`src/rtl/rv32im_br_unit_pkg.sv`:
```
// rv32im_br_unit_pkg
// Shared definitions for the branch resolution unit: funct3 compare
// selects, BHT counter reset value, FSM state encoding and the 2-bit
// saturating counter update helper.
// Ports: none (package).
package rv32im_br_unit_pkg;

  localparam int BR_OPCODE_WIDTH = 3;

  localparam logic [BR_OPCODE_WIDTH-1:0] BR_OPCODE_BEQ  = 3'b000;
  localparam logic [BR_OPCODE_WIDTH-1:0] BR_OPCODE_BNE  = 3'b001;
  localparam logic [BR_OPCODE_WIDTH-1:0] BR_OPCODE_BLT  = 3'b100;
  localparam logic [BR_OPCODE_WIDTH-1:0] BR_OPCODE_BGE  = 3'b101;
  localparam logic [BR_OPCODE_WIDTH-1:0] BR_OPCODE_BLTU = 3'b110;
  localparam logic [BR_OPCODE_WIDTH-1:0] BR_OPCODE_BGEU = 3'b111;

  // Weakly not-taken: one taken outcome flips the prediction.
  localparam logic [1:0] BHT_INIT = 2'b01;

  typedef enum logic {
    BR_ST_RUN    = 1'b0,
    BR_ST_SHADOW = 1'b1
  } br_state_e;

  function automatic logic [1:0] sat_update(input logic [1:0] ctr, input logic taken);
    logic [1:0] res;
    res = ctr;
    if (taken && ctr != 2'b11) res = ctr + 2'b01;
    if (!taken && ctr != 2'b00) res = ctr - 2'b01;
    return res;
  endfunction

endpackage

```
`src/rtl/rv32im_br_unit_if.sv`:
```
// rv32im_br_unit_if
// Groups the fetch lookup, EX resolve and redirect/statistics signals of
// the branch unit. The master modport is the pipeline side, the slave
// modport is the branch unit.
// Signals: fetch_pc_i/fetch_pred_taken_o (BHT lookup), res_* and operand
// inputs (resolve), redirect_*/misaligned_o (registered pulses),
// link_pc_o (rd write value), br_count_o/mispred_count_o (statistics).
interface rv32im_br_unit_if
  import rv32im_br_unit_pkg::*;
#(
  parameter int API_ADDR_WIDTH = 32,
  parameter int API_DATA_WIDTH = 32,
  parameter int CNT_WIDTH      = 16
);

  logic [API_ADDR_WIDTH-1:0]  fetch_pc_i;
  logic                       fetch_pred_taken_o;
  logic                       res_valid_i;
  logic [API_ADDR_WIDTH-1:0]  res_pc_i;
  logic                       res_pred_taken_i;
  logic                       res_conditional_i;
  logic                       res_jal_i;
  logic                       res_jalr_i;
  logic [BR_OPCODE_WIDTH-1:0] br_opcode_i;
  logic [API_DATA_WIDTH-1:0]  rs1_i;
  logic [API_DATA_WIDTH-1:0]  rs2_i;
  logic [API_DATA_WIDTH-1:0]  imm_i;
  logic                       redirect_valid_o;
  logic [API_ADDR_WIDTH-1:0]  redirect_pc_o;
  logic [API_ADDR_WIDTH-1:0]  link_pc_o;
  logic                       misaligned_o;
  logic [CNT_WIDTH-1:0]       br_count_o;
  logic [CNT_WIDTH-1:0]       mispred_count_o;

  modport master (
    output fetch_pc_i, res_valid_i, res_pc_i, res_pred_taken_i,
           res_conditional_i, res_jal_i, res_jalr_i, br_opcode_i,
           rs1_i, rs2_i, imm_i,
    input  fetch_pred_taken_o, redirect_valid_o, redirect_pc_o,
           link_pc_o, misaligned_o, br_count_o, mispred_count_o
  );

  modport slave (
    input  fetch_pc_i, res_valid_i, res_pc_i, res_pred_taken_i,
           res_conditional_i, res_jal_i, res_jalr_i, br_opcode_i,
           rs1_i, rs2_i, imm_i,
    output fetch_pred_taken_o, redirect_valid_o, redirect_pc_o,
           link_pc_o, misaligned_o, br_count_o, mispred_count_o
  );

endinterface

```
`src/rtl/rv32im_br_unit_bht.sv`:
```
// rv32im_br_bht
// Branch history table of 2-bit saturating counters.
// Ports: clk, rst (async active-high, all entries to weakly not-taken),
// rd_idx/rd_taken (combinational lookup, counter MSB),
// wr_en/wr_idx/wr_taken (saturating increment on taken, decrement otherwise).
// The read port sees the pre-update value when both ports hit one entry.
module rv32im_br_bht
  import rv32im_br_unit_pkg::*;
#(
  parameter int ENTRIES = 64,
  parameter int IDX_W   = $clog2(ENTRIES)
) (
  input  logic             clk,
  input  logic             rst,
  input  logic [IDX_W-1:0] rd_idx,
  output logic             rd_taken,
  input  logic             wr_en,
  input  logic [IDX_W-1:0] wr_idx,
  input  logic             wr_taken
);

  logic [1:0] ctr [ENTRIES];

  assign rd_taken = ctr[rd_idx][1];

  always_ff @(posedge clk or posedge rst) begin
    if (rst) begin
      for (int i = 0; i < ENTRIES; i++) ctr[i] <= BHT_INIT;
    end else if (wr_en) begin
      ctr[wr_idx] <= sat_update(ctr[wr_idx], wr_taken);
    end
  end

endmodule

```
`src/rtl/rv32im_br_unit.sv`:
```
// rv32im_br_unit
// Resolves conditional branches, JAL and JALR in EX with its own operand
// comparator, trains the BHT used by fetch, issues a registered one-cycle
// redirect (or misaligned-target pulse) on mispredict and keeps saturating
// branch/mispredict statistics.
// Ports: clk_i, rst_i (async active-high), bus (slave side of
// rv32im_br_unit_if: fetch lookup, resolve inputs, redirect/link/stats).
module rv32im_br_unit
  import rv32im_br_unit_pkg::*;
#(
  parameter int API_ADDR_WIDTH = 32,
  parameter int API_DATA_WIDTH = 32,
  parameter int BHT_ENTRIES    = 64,
  parameter int CNT_WIDTH      = 16
) (
  input  logic           clk_i,
  input  logic           rst_i,
  rv32im_br_unit_if.slave bus
);

  localparam int IDX_W = $clog2(BHT_ENTRIES);

  br_state_e state_q, state_d;

  logic                      cmp_taken;
  logic                      is_jalr, is_jal, is_cond;
  logic                      taken, mispredict, tgt_misaligned;
  logic [API_ADDR_WIDTH-1:0] pc_imm, jalr_sum, target, link_pc, new_pc;
  logic                      accept, redirect_fire, mis_fire, bht_we, stat_inc_br, stat_inc_mp;

  logic                      redirect_valid_q, misaligned_q;
  logic [API_ADDR_WIDTH-1:0] redirect_pc_q;
  logic [CNT_WIDTH-1:0]      br_count_q, mispred_count_q;

  // Comparator: undefined funct3 codes resolve as not taken.
  always_comb begin
    cmp_taken = 1'b0;
    case (bus.br_opcode_i)
      BR_OPCODE_BEQ:  cmp_taken = (bus.rs1_i == bus.rs2_i);
      BR_OPCODE_BNE:  cmp_taken = (bus.rs1_i != bus.rs2_i);
      BR_OPCODE_BLT:  cmp_taken = ($signed(bus.rs1_i) <  $signed(bus.rs2_i));
      BR_OPCODE_BGE:  cmp_taken = ($signed(bus.rs1_i) >= $signed(bus.rs2_i));
      BR_OPCODE_BLTU: cmp_taken = (bus.rs1_i <  bus.rs2_i);
      BR_OPCODE_BGEU: cmp_taken = (bus.rs1_i >= bus.rs2_i);
      default:        cmp_taken = 1'b0;
    endcase
  end

  // Kind decode with jalr > jal > conditional priority, so at most one is set.
  assign is_jalr = bus.res_jalr_i;
  assign is_jal  = bus.res_jal_i & ~bus.res_jalr_i;
  assign is_cond = bus.res_conditional_i & ~bus.res_jal_i & ~bus.res_jalr_i;

  assign pc_imm   = bus.res_pc_i + API_ADDR_WIDTH'(bus.imm_i);
  assign jalr_sum = API_ADDR_WIDTH'(bus.rs1_i + bus.imm_i);
  assign target   = is_jalr ? {jalr_sum[API_ADDR_WIDTH-1:1], 1'b0} : pc_imm;
  assign link_pc  = bus.res_pc_i + API_ADDR_WIDTH'(4);

  // Fetch never predicts jump targets, so every jump costs a redirect.
  assign taken          = is_jalr | is_jal | (is_cond & cmp_taken);
  assign mispredict     = is_jalr | is_jal | (is_cond & (cmp_taken != bus.res_pred_taken_i));
  assign tgt_misaligned = taken & target[1];
  assign new_pc         = taken ? target : link_pc;

  // State register.
  always_ff @(posedge clk_i or posedge rst_i) begin
    if (rst_i) state_q <= BR_ST_RUN;
    else       state_q <= state_d;
  end

  // Next state: the shadow covers the single wrong-path slot after a flush.
  always_comb begin
    state_d = state_q;
    case (state_q)
      BR_ST_RUN:    if (accept && (mispredict || tgt_misaligned)) state_d = BR_ST_SHADOW;
      BR_ST_SHADOW: state_d = BR_ST_RUN;
      default:      state_d = BR_ST_RUN;
    endcase
  end

  // Output decode: a misaligned taken target replaces the redirect pulse.
  always_comb begin
    accept        = bus.res_valid_i & (state_q == BR_ST_RUN);
    redirect_fire = accept & mispredict & ~tgt_misaligned;
    mis_fire      = accept & tgt_misaligned;
    bht_we        = accept & is_cond;
    stat_inc_br   = accept;
    stat_inc_mp   = redirect_fire | mis_fire;
  end

  // Registered pulses; redirect_pc holds until the next real redirect.
  always_ff @(posedge clk_i or posedge rst_i) begin
    if (rst_i) begin
      redirect_valid_q <= 1'b0;
      misaligned_q     <= 1'b0;
      redirect_pc_q    <= '0;
    end else begin
      redirect_valid_q <= redirect_fire;
      misaligned_q     <= mis_fire;
      if (redirect_fire) redirect_pc_q <= new_pc;
    end
  end

  // Saturating statistics counters.
  always_ff @(posedge clk_i or posedge rst_i) begin
    if (rst_i) begin
      br_count_q      <= '0;
      mispred_count_q <= '0;
    end else begin
      if (stat_inc_br && br_count_q != '1) br_count_q <= br_count_q + CNT_WIDTH'(1);
      if (stat_inc_mp && mispred_count_q != '1) mispred_count_q <= mispred_count_q + CNT_WIDTH'(1);
    end
  end

  rv32im_br_bht #(
    .ENTRIES (BHT_ENTRIES)
  ) u_bht (
    .clk      (clk_i),
    .rst      (rst_i),
    .rd_idx   (bus.fetch_pc_i[IDX_W+1:2]),
    .rd_taken (bus.fetch_pred_taken_o),
    .wr_en    (bht_we),
    .wr_idx   (bus.res_pc_i[IDX_W+1:2]),
    .wr_taken (cmp_taken)
  );

  assign bus.redirect_valid_o = redirect_valid_q;
  assign bus.redirect_pc_o    = redirect_pc_q;
  assign bus.misaligned_o     = misaligned_q;
  assign bus.link_pc_o        = link_pc;
  assign bus.br_count_o       = br_count_q;
  assign bus.mispred_count_o  = mispred_count_q;

endmodule

```
`src/flat_wrapper.sv`:
```
// flat-port wrapper written by rule: the top's interface ports become plain ports
module rv32im_br_unit_flat import rv32im_br_unit_pkg::*;
#(
  parameter int API_ADDR_WIDTH = 32,
  parameter int API_DATA_WIDTH = 32,
  parameter int BHT_ENTRIES    = 64,
  parameter int CNT_WIDTH      = 16
)
  (clk_i, rst_i, bus_fetch_pc_i, bus_res_valid_i, bus_res_pc_i, bus_res_pred_taken_i, bus_res_conditional_i, bus_res_jal_i, bus_res_jalr_i, bus_br_opcode_i, bus_rs1_i, bus_rs2_i, bus_imm_i, bus_fetch_pred_taken_o, bus_redirect_valid_o, bus_redirect_pc_o, bus_link_pc_o, bus_misaligned_o, bus_br_count_o, bus_mispred_count_o);
  rv32im_br_unit_if #(.API_ADDR_WIDTH(API_ADDR_WIDTH), .API_DATA_WIDTH(API_DATA_WIDTH), .CNT_WIDTH(CNT_WIDTH)) bus_i ();
  input  logic clk_i;
  input  logic rst_i;
  input wire logic [$bits(bus_i.fetch_pc_i)-1:0] bus_fetch_pc_i;
  input wire logic [$bits(bus_i.res_valid_i)-1:0] bus_res_valid_i;
  input wire logic [$bits(bus_i.res_pc_i)-1:0] bus_res_pc_i;
  input wire logic [$bits(bus_i.res_pred_taken_i)-1:0] bus_res_pred_taken_i;
  input wire logic [$bits(bus_i.res_conditional_i)-1:0] bus_res_conditional_i;
  input wire logic [$bits(bus_i.res_jal_i)-1:0] bus_res_jal_i;
  input wire logic [$bits(bus_i.res_jalr_i)-1:0] bus_res_jalr_i;
  input wire logic [$bits(bus_i.br_opcode_i)-1:0] bus_br_opcode_i;
  input wire logic [$bits(bus_i.rs1_i)-1:0] bus_rs1_i;
  input wire logic [$bits(bus_i.rs2_i)-1:0] bus_rs2_i;
  input wire logic [$bits(bus_i.imm_i)-1:0] bus_imm_i;
  output wire logic [$bits(bus_i.fetch_pred_taken_o)-1:0] bus_fetch_pred_taken_o;
  output wire logic [$bits(bus_i.redirect_valid_o)-1:0] bus_redirect_valid_o;
  output wire logic [$bits(bus_i.redirect_pc_o)-1:0] bus_redirect_pc_o;
  output wire logic [$bits(bus_i.link_pc_o)-1:0] bus_link_pc_o;
  output wire logic [$bits(bus_i.misaligned_o)-1:0] bus_misaligned_o;
  output wire logic [$bits(bus_i.br_count_o)-1:0] bus_br_count_o;
  output wire logic [$bits(bus_i.mispred_count_o)-1:0] bus_mispred_count_o;
  assign bus_i.fetch_pc_i = bus_fetch_pc_i;
  assign bus_i.res_valid_i = bus_res_valid_i;
  assign bus_i.res_pc_i = bus_res_pc_i;
  assign bus_i.res_pred_taken_i = bus_res_pred_taken_i;
  assign bus_i.res_conditional_i = bus_res_conditional_i;
  assign bus_i.res_jal_i = bus_res_jal_i;
  assign bus_i.res_jalr_i = bus_res_jalr_i;
  assign bus_i.br_opcode_i = bus_br_opcode_i;
  assign bus_i.rs1_i = bus_rs1_i;
  assign bus_i.rs2_i = bus_rs2_i;
  assign bus_i.imm_i = bus_imm_i;
  assign bus_fetch_pred_taken_o = bus_i.fetch_pred_taken_o;
  assign bus_redirect_valid_o = bus_i.redirect_valid_o;
  assign bus_redirect_pc_o = bus_i.redirect_pc_o;
  assign bus_link_pc_o = bus_i.link_pc_o;
  assign bus_misaligned_o = bus_i.misaligned_o;
  assign bus_br_count_o = bus_i.br_count_o;
  assign bus_mispred_count_o = bus_i.mispred_count_o;
  rv32im_br_unit #(.API_ADDR_WIDTH(API_ADDR_WIDTH), .API_DATA_WIDTH(API_DATA_WIDTH), .BHT_ENTRIES(BHT_ENTRIES), .CNT_WIDTH(CNT_WIDTH)) u_core (.clk_i(clk_i), .rst_i(rst_i), .bus(bus_i));
endmodule
```
`config.mk`:
```
export PLATFORM = asap7
export DESIGN_NAME = rv32im_br_unit_flat
export DESIGN_NICKNAME = d
export VERILOG_FILES = /design/src/rtl/rv32im_br_unit_pkg.sv /design/src/rtl/rv32im_br_unit_if.sv /design/src/rtl/rv32im_br_unit_bht.sv /design/src/rtl/rv32im_br_unit.sv /design/src/flat_wrapper.sv
export SDC_FILE = /design/constraint.sdc
export NUM_CORES = 1
export LEC_CHECK = 0
export BUFFER_PORTS_ARGS = -buffer_cell BUFx2_ASAP7_75t_R
export CAP_MARGIN = 40
export CORE_ASPECT_RATIO = 0.6
export CORE_MARGIN = 1
export CORE_UTILIZATION = 35
export CORNER = BC
export CTS_CLUSTER_DIAMETER = 10
export CTS_CLUSTER_SIZE = 25
export DETAILED_ROUTE_END_ITERATION = 8
export GPL_ROUTABILITY_DRIVEN = 0
export PLACE_DENSITY = 0.63
export SYNTH_ARGS = -nofsm -noshare
export SYNTH_HDL_FRONTEND = slang
export SYNTH_SLANG_ARGS = --single-unit
```
`constraint.sdc`:
```
# times in ps, capacitances in fF
create_clock -name clk_i -period 830 [get_ports clk_i]
set_input_delay 83 -clock clk_i [delete_from_list [all_inputs] [get_ports clk_i]]
set_output_delay 83 -clock clk_i [all_outputs]
set_load 5 [all_outputs]
```
# Word level (Yosys, flattened, before mapping)
# Index checks and enable logic that the tools add are counted.
[totals]
register_bits = 195
input_bits = 170
output_inout_bits = 99
elab_cells = 143
[op_classes]
addsub = 7
n_lt_le_gt_ge = 7
eq_ne = 11
muxes = 17
n_bitwise = 21
reduce_logical = 10
[ops]
columns = ["operator", "n"]
rows = [
  ["128-bit bitwise mux", 1],
  ["32-bit adder", 2],
  ["32-bit >= comparator", 2],
  ["32-bit < comparator", 2],
  ["32-bit two-way mux", 2],
  ["16-bit by 1-bit adder with 16-bit output, second input constant", 2],
  ["32-bit by 3-bit adder with 32-bit output, second input constant", 1],
  ["32-bit == test", 1],
  ["16-bit inequality test, second input constant", 2],
  ["32-bit inequality test", 1],
  ["2-bit binary-select mux with 6-bit select", 2],
  ["2-bit two-way mux", 8],
  ["7-bit >= comparator, second input constant", 2],
  ["6-bit NOT with 7-bit output", 2],
  ["2-bit demux with 6-bit select", 1],
  ["3-bit == test, second input constant", 4],
  ["1-bit bitwise AND", 11],
  ["7-bit by 1-bit < comparator with 1-bit output, second input constant", 1],
  ["1-bit logical AND", 6],
  ["1-bit case mux with 6 select lines", 1],
  ["1-bit NOT", 4],
  ["1-bit bitwise OR", 4],
  ["3-bit by 1-bit == test with 1-bit output, second input constant", 1],
  ["3-bit zero test", 1],
  ["other kinds (9)", 9],
]

# Logic depth before layout (Yosys ltp)
# Gate-level depths: netlist of run 1.
[depth]
ltp_word = 10
mapped_depth = 15
mapped_depth_nobuf = 15

# By module
# From an unflattened synthesis of run 1, not the netlist that was laid out.
[hier_totals]
hier_cells = 2136
area_unflattened_um2 = 272.077
[by_module_without_submodules]
columns = ["module", "n_inst", "cells_per_inst", "area_per_inst_um2", "seq_area_each_um2"]
rows = [
  ["rv32im_br_unit", 1, 1212, 149.095, 25.398],
  ["rv32im_br_bht", 1, 924, 122.982, 48.522],
]

# Worst setup path after synthesis of run 1
# OpenSTA, ideal clock, no wires.
[synth_timing]
path_type = "in2out"
from = "input bus_res_pc_i[7]"
to = "output bus_link_pc_o[28]"
arrival_ps = 348.3
required_ps = 747.0
slack_ps = 398.7
path_stages = 11
path_buffers = 2
path_cell_list = "BUFx3 -> AND3x1 -> BUFx3 -> AND4x1 -> AND3x1 -> AND2x2 -> AND3x2 -> AND5x2 -> AND3x1 -> AND3x1 -> XOR2x2"
[synth_via]
elab_chain_cells = 1
[synth_rtl]
columns = ["item", "line_no", "text"]
rows = [
  ["start, declared", "flat_wrapper.sv:15", "input wire logic [$bits(bus_i.res_pc_i)-1:0] bus_res_pc_i;"],
  ["32-bit by 3-bit adder with 32-bit output", "rv32im_br_unit.sv:57", "assign link_pc = bus.res_pc_i + API_ADDR_WIDTH'(4);"],
  ["end, declared", "flat_wrapper.sv:27", "output wire logic [$bits(bus_i.link_pc_o)-1:0] bus_link_pc_o;"],
]
# Every way passes these cells.

# Worst setup path in the final report of run 1
[layout_timing]
from = "input bus_res_pc_i[3]"
to = "output bus_link_pc_o[28]"
# The elaborated chain is that of the path after synthesis.

==> flow_metrics.py, run 1 <==
metrics = {
    "placement": {
        "dp_slack_ps": 244,
        "place_area_um2": 292,
        "hpwl_um": 6040,
        "portBuffers": 242,
    },
    "clock_tree": {
        "ctsResizeCount": 0,
        "cts_setup_buffers": 0,
        "clk_latency_ps": 66,
        "cts.sinks": 195,
        "htree_levels": 4,
        "cts_made_buffers": 17,
        "cts_buffer_depth": 2,
        "cts_hold_buffers": 0,
        "cts_tree": "done",
        "clkTransAtPathRegs_ps": 12,
        "cts-root-buf": "BUFx8",
    },
    "grt": {
        "gr-total-overflow": 0,
        "track_usage_pct": 10.4,
        "grt_pass1_wl_um": 11500,
        "grt_pass1_vias": 19200,
        "grt_max_degree": 88,
    },
    "logic_synthesis": {
        "synth.top_cells.by_area": "DFFASRHQNx1, AND2x2, XNOR2x2",
        "yosysWarnings": 1,
        "ys_top_cells_by_count": "INVx1, DFFASRHQNx1, AND2x2",
        "syn_inst": 2111,
        "synth_async_sr_flop_share_pct": 100,
        "synth.largest_area_cell": "DFFASRHQNx1",
        "synth_top_cell_area_share_pct": 27.4,
        "yosysMostFrequentCell": "INVx1",
        "synth_area_um2": 270,
        "synth_seq_cells": 195,
        "ys_seq_area_share_pct": 27.4,
        "synth_area_per_cell_um2": 0.128,
        "ys_types": 52,
        "ys.flop_type": "DFFASRHQNx1",
    },
    "sta": {
        "fin_ws_ps": 274,
        "slew_violations": 0,
        "period_share_pct": 66.9,
        "rsz0062_at_grt": "false",
        "finalSetupTns_ps": 0,
        "setup_viol": 0,
        "max_clock_freq_ghz": 1.80,
        "period_minus_slack_ps": 556,
        "hold_viol": 0,
        "worstMarginPinSlew_ps": 264,
        "hold_ws_ps": 27.9,
        "slew_headroom_pct": 17.4,
        "clock_skew_ps": 9.40,
    },
    "hold_path": {
        "worstHoldPathType": "in -> async",
    },
    "drt": {
        "drtIter0Drc": 519,
        "drc": 0,
        "routed-via-count": 21900,
        "wl_um": 7890,
        "via_per_inst": 8.33,
        "wl_per_cell_um": 3.00,
        "ant_nets": 0,
        "dr.pass1.iters": 4,
    },
    "setup_path": {
        "worstSetupPathType": "in -> out",
        "cp_common_cell": "AND3x1",
        "cpMaxStageDelayCell": "BUFx2",
        "endpoint_kind": "primary output",
        "path_cells": "BUFx2, AND3x1, AND4x1, AND3x1, AND2x2, AND3x2, AND5x2, AND3x1, AND3x1, XOR2x2, BUFx2",
        "worstSetupStartpointType": "primary input",
        "arrival_ps": 473,
        "critPathMaxFanout": 40,
        "slowest_delay_ps": 52,
        "worstPathRequired_ps": 747,
    },
    "layout": {
        "nets": 2597,
        "antenna_cells": 0,
        "layout-drive-gt1-share_pct": 43.3,
        "area_delta_synth_final_pct": 11.3,
        "fin_area_um2": 301,
        "n_fill_cell": 3701,
    },
    "floorplanning": {
        "die_area_um2": 891,
        "dieHeight_um": 23.5,
        "rows": 79,
        "die_width_um": 37.9,
        "initial_core_util_pct": 35.4,
        "io_pins": 269,
        "core_um2": 764,
    },
    "pwr": {
        "leakage_nw": 185,
        "powerDensity_nw_per_um2": 4770,
        "peakVddDrop_mv": 2.33,
    },
    "status": {
        "outcome": "finished clean",
    },
    "run": {
        "maxCapViolCount": 0,
    },
}
## worst max-delay path: cells and delay by family
kind,cells,cell delay (ps)
AND/OR/NAND/NOR,8,248
buffers and inverters,2,72
XOR/XNOR,1,27
## through the flow
step	utilization (%)	total power [mW]	std cells
after global routing	39.4	1.48	2635
final	39.4	1.43	2635
after CTS	39.4	1.44	2635
after floorplan	-	0.927	2305
after detailed placement	38.3	1.05	2603
after global placement	38.1	1.04	2597
## per-layer routing
metal	GRT usage, %	part of all wire [%]	wire (um)
M5	2.36	3.5	275
M2	28.1	43	3360
M3	16.8	40	3130
M4	4.31	14	1120
M6	0	0	0
M7	0	0	0
## worst paths after layout
| path | endpoint | cells past startpoint | start | slack (ps) |
|---|---|---|---|---|
| worst max register to register | u_core.u_bht.ctr[95] | 10 | u_core.u_bht.ctr[113] | 461 |
| worst max-delay path | bus_link_pc_o[28] | 11 | bus_res_pc_i[3] | 274 |
| max in group asynchronous | u_core.u_bht.ctr[124] | 4 | rst_i | 592 |
| min in group clk_i | u_core.bus.redirect_pc_o[20] | 1 | u_core.bus.redirect_pc_o[20] | 41 |
| worst min register to register | u_core.bus.redirect_pc_o[20] | 1 | u_core.bus.redirect_pc_o[20] | 41 |
| worst min-delay path | u_core.state_q | 2 | rst_i | 28 |
## sequential cells by signal, indices dropped and copies added (netlist names)
| signal | cells |
|---|---|
| u_core.bus.br_count_o | 16 |
| u_core.bus.misaligned_o | 1 |
| u_core.bus.mispred_count_o | 16 |
| u_core.bus.redirect_pc_o | 32 |
| u_core.bus.redirect_valid_o | 1 |
| u_core.state_q | 1 |
| u_core.u_bht.ctr | 128 |
## logic make-up after synthesis
kind of cell | share of synthesized area, %
AND/OR/NAND/NOR | 22.4
AO/OA/AOI/OAI | 27.6
buffers and inverters | 7.96
XOR/XNOR | 11.8
flip-flops | 27.4
adder cells (fa/ha/maj) | 2.90
other | 0.0162
## placed cells by master (no fill, tap or decap), drive strengths merged, types with 72 or more instances in the layout
master	count
NOR2	102
AND3	80
BUF	278
TIEHI	195
OA211	76
OA21	136
AO21	127
AOI21	124
XOR2	93
NAND2	113
AND2	189
XNOR2	105
OR3	72
INV	213
DFFASRHQN	195
## where the power goes
group	internal [mW]	switching (mW)	total [mW]	leakage [nW]
logic	0.287	0.351	0.638	155
clock network	0.213	0.175	0.388	7.03
registers	0.370	0.0383	0.408	23.6
## layout make-up
type                            count  area, um2  area share (%)
Sequential cell                   195       73.9            24.6
Inverter                          206       9.07            3.02
Tap cell                          198       5.77            1.92
Tie cell                          195       8.53            2.84
Clock inverter                     13       2.67           0.887
Multi-Input combinational cell   1550        175            58.1
Clock buffer                       19       5.72            1.90
Timing Repair Buffer              259       20.4            6.79
Power figures use the tool's default switching activity.
==> run 2, diff against run 1 <==
Settings changed: PLACE_DENSITY 0.63 to 0.65.
Clock period 830 ps to 472 ps, I/O delays scaled along.
==> flow_metrics.py, run 2 (synthesis gave the netlist of run 1 again) <==
metrics = {
    "setup_path": {
        "path_buf_inv": 2,
        "arrival_ps": 356,
        "cp_top_family": "simple AND/OR/NAND/NOR gates",
        "path_cells": "BUFx2, AND3x1, AND4x1, AND3x1, AND2x2, AND3x2, AND5x2, AND3x1, AND3x1, XOR2x2, BUFx2",
        "worstSetupPathType": "in -> out",
        "cp_common_cell": "AND3x1",
        "slowest_delay_ps": 41,
        "rrSetupSlack_ps": 154,
        "reg2reg_from": "u_core.bus.br_count_o[2]",
        "critPathMaxFanout": 7,
        "reg2regPathDepth": 11,
        "cpMaxStageDelayCell": "AND5x2",
        "critical_path_depth": 11,
        "worstSetupStartpointType": "primary input",
        "endpoint_kind": "primary output",
        "worstPathRequired_ps": 425,
        "reg2reg_to": "u_core.bus.br_count_o[14]",
    },
    "floorplanning": {
        "die_width_um": 37.9,
        "rows": 79,
        "core_um2": 764,
        "io_pins": 269,
        "die_area_um2": 891,
        "initial_core_util_pct": 35.4,
        "dieHeight_um": 23.5,
    },
    "layout": {
        "final_common_cell": "BUFx2",
        "layout-drive-gt1-share_pct": 43.8,
        "area_delta_synth_final_pct": 11.8,
        "utilization_pct": 39.5,
        "final_cells": 2657,
        "layout_common_cells": "BUFx2, INVx1, DFFASRHQNx1, TIEHIx1, AND2x2",
        "largest_reg_flops": 128,
        "multi_input_area_um2": 175,
        "nets": 2620,
        "register_area_um2": 73.9,
        "n_fill_cell": 3622,
        "max_flop_register": "u_core.u_bht.ctr",
        "antenna_cells": 0,
    },
    "sta": {
        "max_clock_freq_ghz": 2.48,
        "rsz0062_at_grt": "false",
        "hold_viol": 0,
        "worstMarginPinSlew_ps": 191,
        "setup_viol": 0,
        "period_share_pct": 85.3,
        "hold_ws_ps": 6.35,
        "slew_headroom_pct": 40.3,
        "clock_skew_ps": 10.2,
        "period_minus_slack_ps": 403,
        "slew_violations": 0,
        "finalSetupTns_ps": 0,
    },
    "grt": {
        "grt_max_degree": 71,
        "gr-total-overflow": 0,
        "grt_pass1_wl_um": 11400,
        "track_usage_pct": 10.3,
        "grt_pass1_vias": 18800,
    },
    "pwr": {
        "p_int_mw": 1.56,
        "p_seq_share_pct": 28.3,
        "powerDensity_nw_per_um2": 8400,
        "power_switching_mw": 0.977,
        "p_clk_share_pct": 27.2,
        "combPwrFrac_pct": 44.5,
        "p_sw_share_pct": 38.5,
        "leakage_nw": 187,
        "peakVddDrop_mv": 4.85,
    },
    "clock_tree": {
        "cts_setup_buffers": 0,
        "cts_hold_buffers": 0,
        "clkTransAtPathRegs_ps": 12,
        "cts_made_buffers": 17,
        "htree_levels": 4,
        "clk_latency_ps": 66,
        "cts_buffer_depth": 2,
        "cts.sinks": 195,
        "ctsResizeCount": 0,
        "cts_tree": "done",
        "cts-root-buf": "BUFx8",
    },
    "drt": {
        "drtIter0Drc": 599,
        "routed-via-count": 22300,
        "via_per_inst": 8.40,
        "wl_um": 7920,
        "wl_per_cell_um": 2.98,
        "dr.pass1.iters": 4,
        "ant_nets": 0,
        "drc": 0,
    },
    "status": {
        "outcome": "finished clean",
    },
    "placement": {
        "hpwl_um": 6150,
        "dp.cells": 2626,
        "portBuffers": 242,
    },
    "hold_path": {
        "worstHoldPathType": "in -> async",
    },
    "run": {
        "maxCapViolCount": 0,
    },
}
==> run 2: cell count changes in the layout (fill, tap and decap cells not counted) <==
cell	previous run	this run
BUFx12	1	2
BUFx8	2	4
BUFx16f	20	16
BUFx10	1	0
BUFx6f	4	12
CKINVDCx8	3	0
BUFx3	8	28
INVx3	1	0
CKINVDCx5p33	1	2
INVx5	5	4
==> run 2: power by group through the flow <==
| stage | logic, mW | clock network [mW] | registers [mW] |
|---|---|---|---|
| 5_1_grt | 1.17 | 0.713 | 0.723 |
| 3_3_place_gp | 1.12 | 0 | 0.728 |
| 2_1_floorplan | 0.903 | 0 | 0.723 |
| 6_report | 1.13 | 0.690 | 0.718 |
| 3_5_place_dp | 1.12 | 0 | 0.729 |
| 4_1_cts | 1.13 | 0.694 | 0.718 |
==> run 2: worst reg2reg max path: stages (launching register included) <==
cell and delay (ps):
DFFASRHQNx1 52, OR5x1 41, OR5x1 37, OAI21x1 18, OR2x2 20, OR3x1 16, OR2x2 17, OR2x2 17
OR3x1 25, OR3x1 22, OR2x2 17, XNOR2x2 20
==> run 2: per-layer routing <==
layer | up-vias | GRT usage [%] | routed length, um
M1 | 7693 | - | -
M2 | 12500 | 28.2 | 3290
M3 | 1902 | 16.3 | 3090
M4 | 203 | 5.01 | 1300
M5 | 8 | 2.01 | 241
M6 | 0 | 0 | 2
M7 | - | 0 | 0
==> run 2: area by class of cell <==
class / count / area share, %
multi-input cells: 1550 / 57.8
flip-flops and latches: 195 / 24.5
repair buffers: 282 / 7.23
inverters: 206 / 3.01
tie cells: 195 / 2.82
clock buffers: 22 / 2.09
well taps: 198 / 1.91
clock inverters: 9 / 0.608
==> run 2: worst max-delay path by stage <==
| stage | from | endpoint | slack, ps |
|---|---|---|---|
| 3_3_place_gp | bus_rs1_i[26] | u_core.bus.mispred_count_o[13] | 14 |
| 5_1_grt | bus_rs1_i[26] | u_core.bus.mispred_count_o[13] | 58 |
| 4_1_cts | bus_res_pc_i[6] | bus_link_pc_o[28] | 72 |
| 6_report | bus_res_pc_i[6] | bus_link_pc_o[28] | 69 |
| 2_1_floorplan | bus_rs1_i[24] | u_core.bus.redirect_pc_o[25] | 103 |
| 3_5_place_dp | bus_rs1_i[26] | u_core.bus.mispred_count_o[13] | 11 |
==> run 2: through the flow <==
stage | power (mW) | instance area [um2] | setup slack [ps]
after floorplan | 1.63 | 279 | 103
after global placement | 1.85 | 294 | 14.2
after detailed placement | 1.85 | 294 | 11.4
after CTS | 2.54 | 302 | 72.0
after global routing | 2.61 | 302 | 58.4
final | 2.54 | 302 | 69.3
==> run 3, diff against run 2 <==
Settings changed: CELL_PAD_IN_SITES_DETAIL_PLACEMENT set to 1, CELL_PAD_IN_SITES_GLOBAL_PLACEMENT set to 2, PLACE_DENSITY 0.65 to 0.87.
==> flow_metrics.py, run 3 (synthesis gave the netlist of run 1 again) <==
metrics = {
    "status": {
        "outcome": "finished clean",
    },
    "sta": {
        "hold_viol": 0,
        "rsz0062_at_grt": "false",
        "period_share_pct": 87.0,
        "worstMarginPinSlew_ps": 221,
        "slew_violations": 0,
        "finalSetupTns_ps": 0,
        "clock_skew_ps": 11.5,
        "slew_headroom_pct": 31.0,
        "setup_viol": 0,
        "period_minus_slack_ps": 411,
        "max_clock_freq_ghz": 2.43,
    },
    "layout": {
        "antenna_cells": 0,
        "area_delta_synth_final_pct": 12.1,
        "final_common_cell": "BUFx2",
        "final_cells": 2664,
        "n_fill_cell": 4623,
        "largest_reg_flops": 128,
        "fin_area_um2": 303,
        "nets": 2626,
        "max_flop_register": "u_core.u_bht.ctr",
        "layout-drive-gt1-share_pct": 44.0,
        "layout_common_cells": "BUFx2, INVx1, DFFASRHQNx1, TIEHIx1, AND2x2",
    },
    "drt": {
        "wl_um": 8330,
        "drc": 0,
        "drtIter0Drc": 550,
        "wl_per_cell_um": 3.13,
        "dr.pass1.iters": 5,
        "via_per_inst": 8.39,
        "routed-via-count": 22400,
        "ant_nets": 0,
    },
    "clock_tree": {
        "cts_setup_buffers": 0,
        "cts.sinks": 195,
        "clkTransAtPathRegs_ps": 12,
        "cts_buffer_depth": 2,
        "htree_levels": 4,
        "cts_hold_buffers": 1,
        "cts-root-buf": "BUFx8",
        "clk_latency_ps": 68,
        "cts_made_buffers": 17,
        "cts_tree": "done",
        "ctsResizeCount": 0,
    },
    "setup_path": {
        "worstPathRequired_ps": 425,
        "worstSetupPathType": "in -> out",
        "cp_common_cell": "AND3x1",
        "endpoint_kind": "primary output",
        "cpMaxStageDelayCell": "AND5x2",
        "path_cells": "BUFx2, AND3x1, AND4x1, AND3x1, AND2x2, AND3x2, AND5x2, AND3x1, AND3x1, XOR2x2, BUFx2",
        "path_buf_inv": 2,
        "slowest_delay_ps": 39,
        "arrival_ps": 364,
        "cp_top_family": "simple AND/OR/NAND/NOR gates",
        "worstSetupStartpointType": "primary input",
        "critPathMaxFanout": 14,
    },
    "placement": {
        "dp.cells": 2631,
        "hpwl_um": 6610,
        "place_area_um2": 294,
        "portBuffers": 242,
    },
    "grt": {
        "gr-total-overflow": 0,
        "grt_pass1_vias": 19900,
        "top_usage_layer": "M2",
        "track_usage_pct": 10.9,
        "grt_use_m4_pct": 5.50,
        "use_m3_pct": 18.7,
        "grt_max_degree": 53,
        "grt_pass1_wl_um": 12100,
        "grt.m2_usage_pct": 27.6,
    },
    "floorplanning": {
        "io_pins": 269,
        "die_width_um": 37.9,
        "die_area_um2": 891,
        "dieHeight_um": 23.5,
        "core_um2": 764,
        "rows": 79,
        "initial_core_util_pct": 35.4,
    },
    "hold_path": {
        "worstHoldPathType": "in -> async",
    },
    "run": {
        "maxCapViolCount": 0,
    },
    "pwr": {
        "powerDensity_nw_per_um2": 8340,
        "peakVddDrop_mv": 3.97,
        "leakage_nw": 187,
    },
}
[run 3: changes by cell type in the layout (fill, tap and decap cells not counted), moves of 2 or more]
cell          previous run  this run
BUFx3                   28        35
BUFx6f                  12         9
CKINVDCx6p67             2         5
INVx5                    4         7
BUFx12                   2         0
BUFx8                    4         2
CKINVDCx5p33             2         0
[run 3: final timing paths]
kind / slack [ps] / from / cells past startpoint / endpoint
worst max-delay path: 61 / bus_res_pc_i[4] / 11 / bus_link_pc_o[28]
worst min-delay path: 7 / rst_i / 3 / u_core.u_bht.ctr[123]
worst max register to register: 153 / u_core.bus.mispred_count_o[2] / 9 / u_core.bus.mispred_count_o[13]
worst min register to register: 40 / u_core.u_bht.ctr[14] / 1 / u_core.u_bht.ctr[14]
max in group asynchronous: 296 / rst_i / 4 / u_core.u_bht.ctr[72]
min in group clk_i: 13 / bus_res_pc_i[1] / 2 / u_core.bus.redirect_pc_o[1]
[run 3: worst reg2reg max path, stage by stage, from the launching register on]
cell and delay, ps:
DFFASRHQNx1 55, OR5x1 39, OR2x2 21, OR4x1 31, OR3x1 26, OR3x1 26, OR3x1 25, OR2x2 32
AND5x1 30, XNOR2x2 20
[run 3: where the power goes]
group | total, mW | switching (mW) | internal, mW | leakage (nW)
registers | 0.718 | 0.0678 | 0.650 | 23.6
clock network | 0.672 | 0.310 | 0.362 | 6.86
logic | 1.14 | 0.623 | 0.513 | 157
total | 2.53 | 1.00 | 1.52 | 187
[run 3: routing by layer]
layer | wire length, um | vias up | part of all wire, %
M1 | - | 7704 | -
M2 | 3370 | 12800 | 40
M3 | 3420 | 1680 | 41
M4 | 1240 | 227 | 15
M5 | 298 | 0 | 3.6
M6 | 0 | 0 | 0
M7 | 0 | - | 0
[run 3: final cells by class]
type	count	area, um2	share of cell area (%)
multi-input cells	1550	175	57.7
flip-flops and latches	195	73.9	24.4
repair buffers	288	22.4	7.40
inverters	206	9.08	3.00
tie cells	195	8.53	2.82
well taps	198	5.77	1.91
clock buffers	18	5.48	1.81
clock inverters	14	2.86	0.944
[run 3: through the flow]
stage	util, %	setup slack (ps)	power [mW]	hold slack [ps]
floorplan	-	103	1.63	37.8
global placement	38.5	42.4	1.85	39.8
detailed placement	38.5	40.7	1.86	39.8
CTS	39.6	65.3	2.53	8.05
global route	39.6	54.7	2.60	6.83
finish	39.6	61.2	2.53	6.75
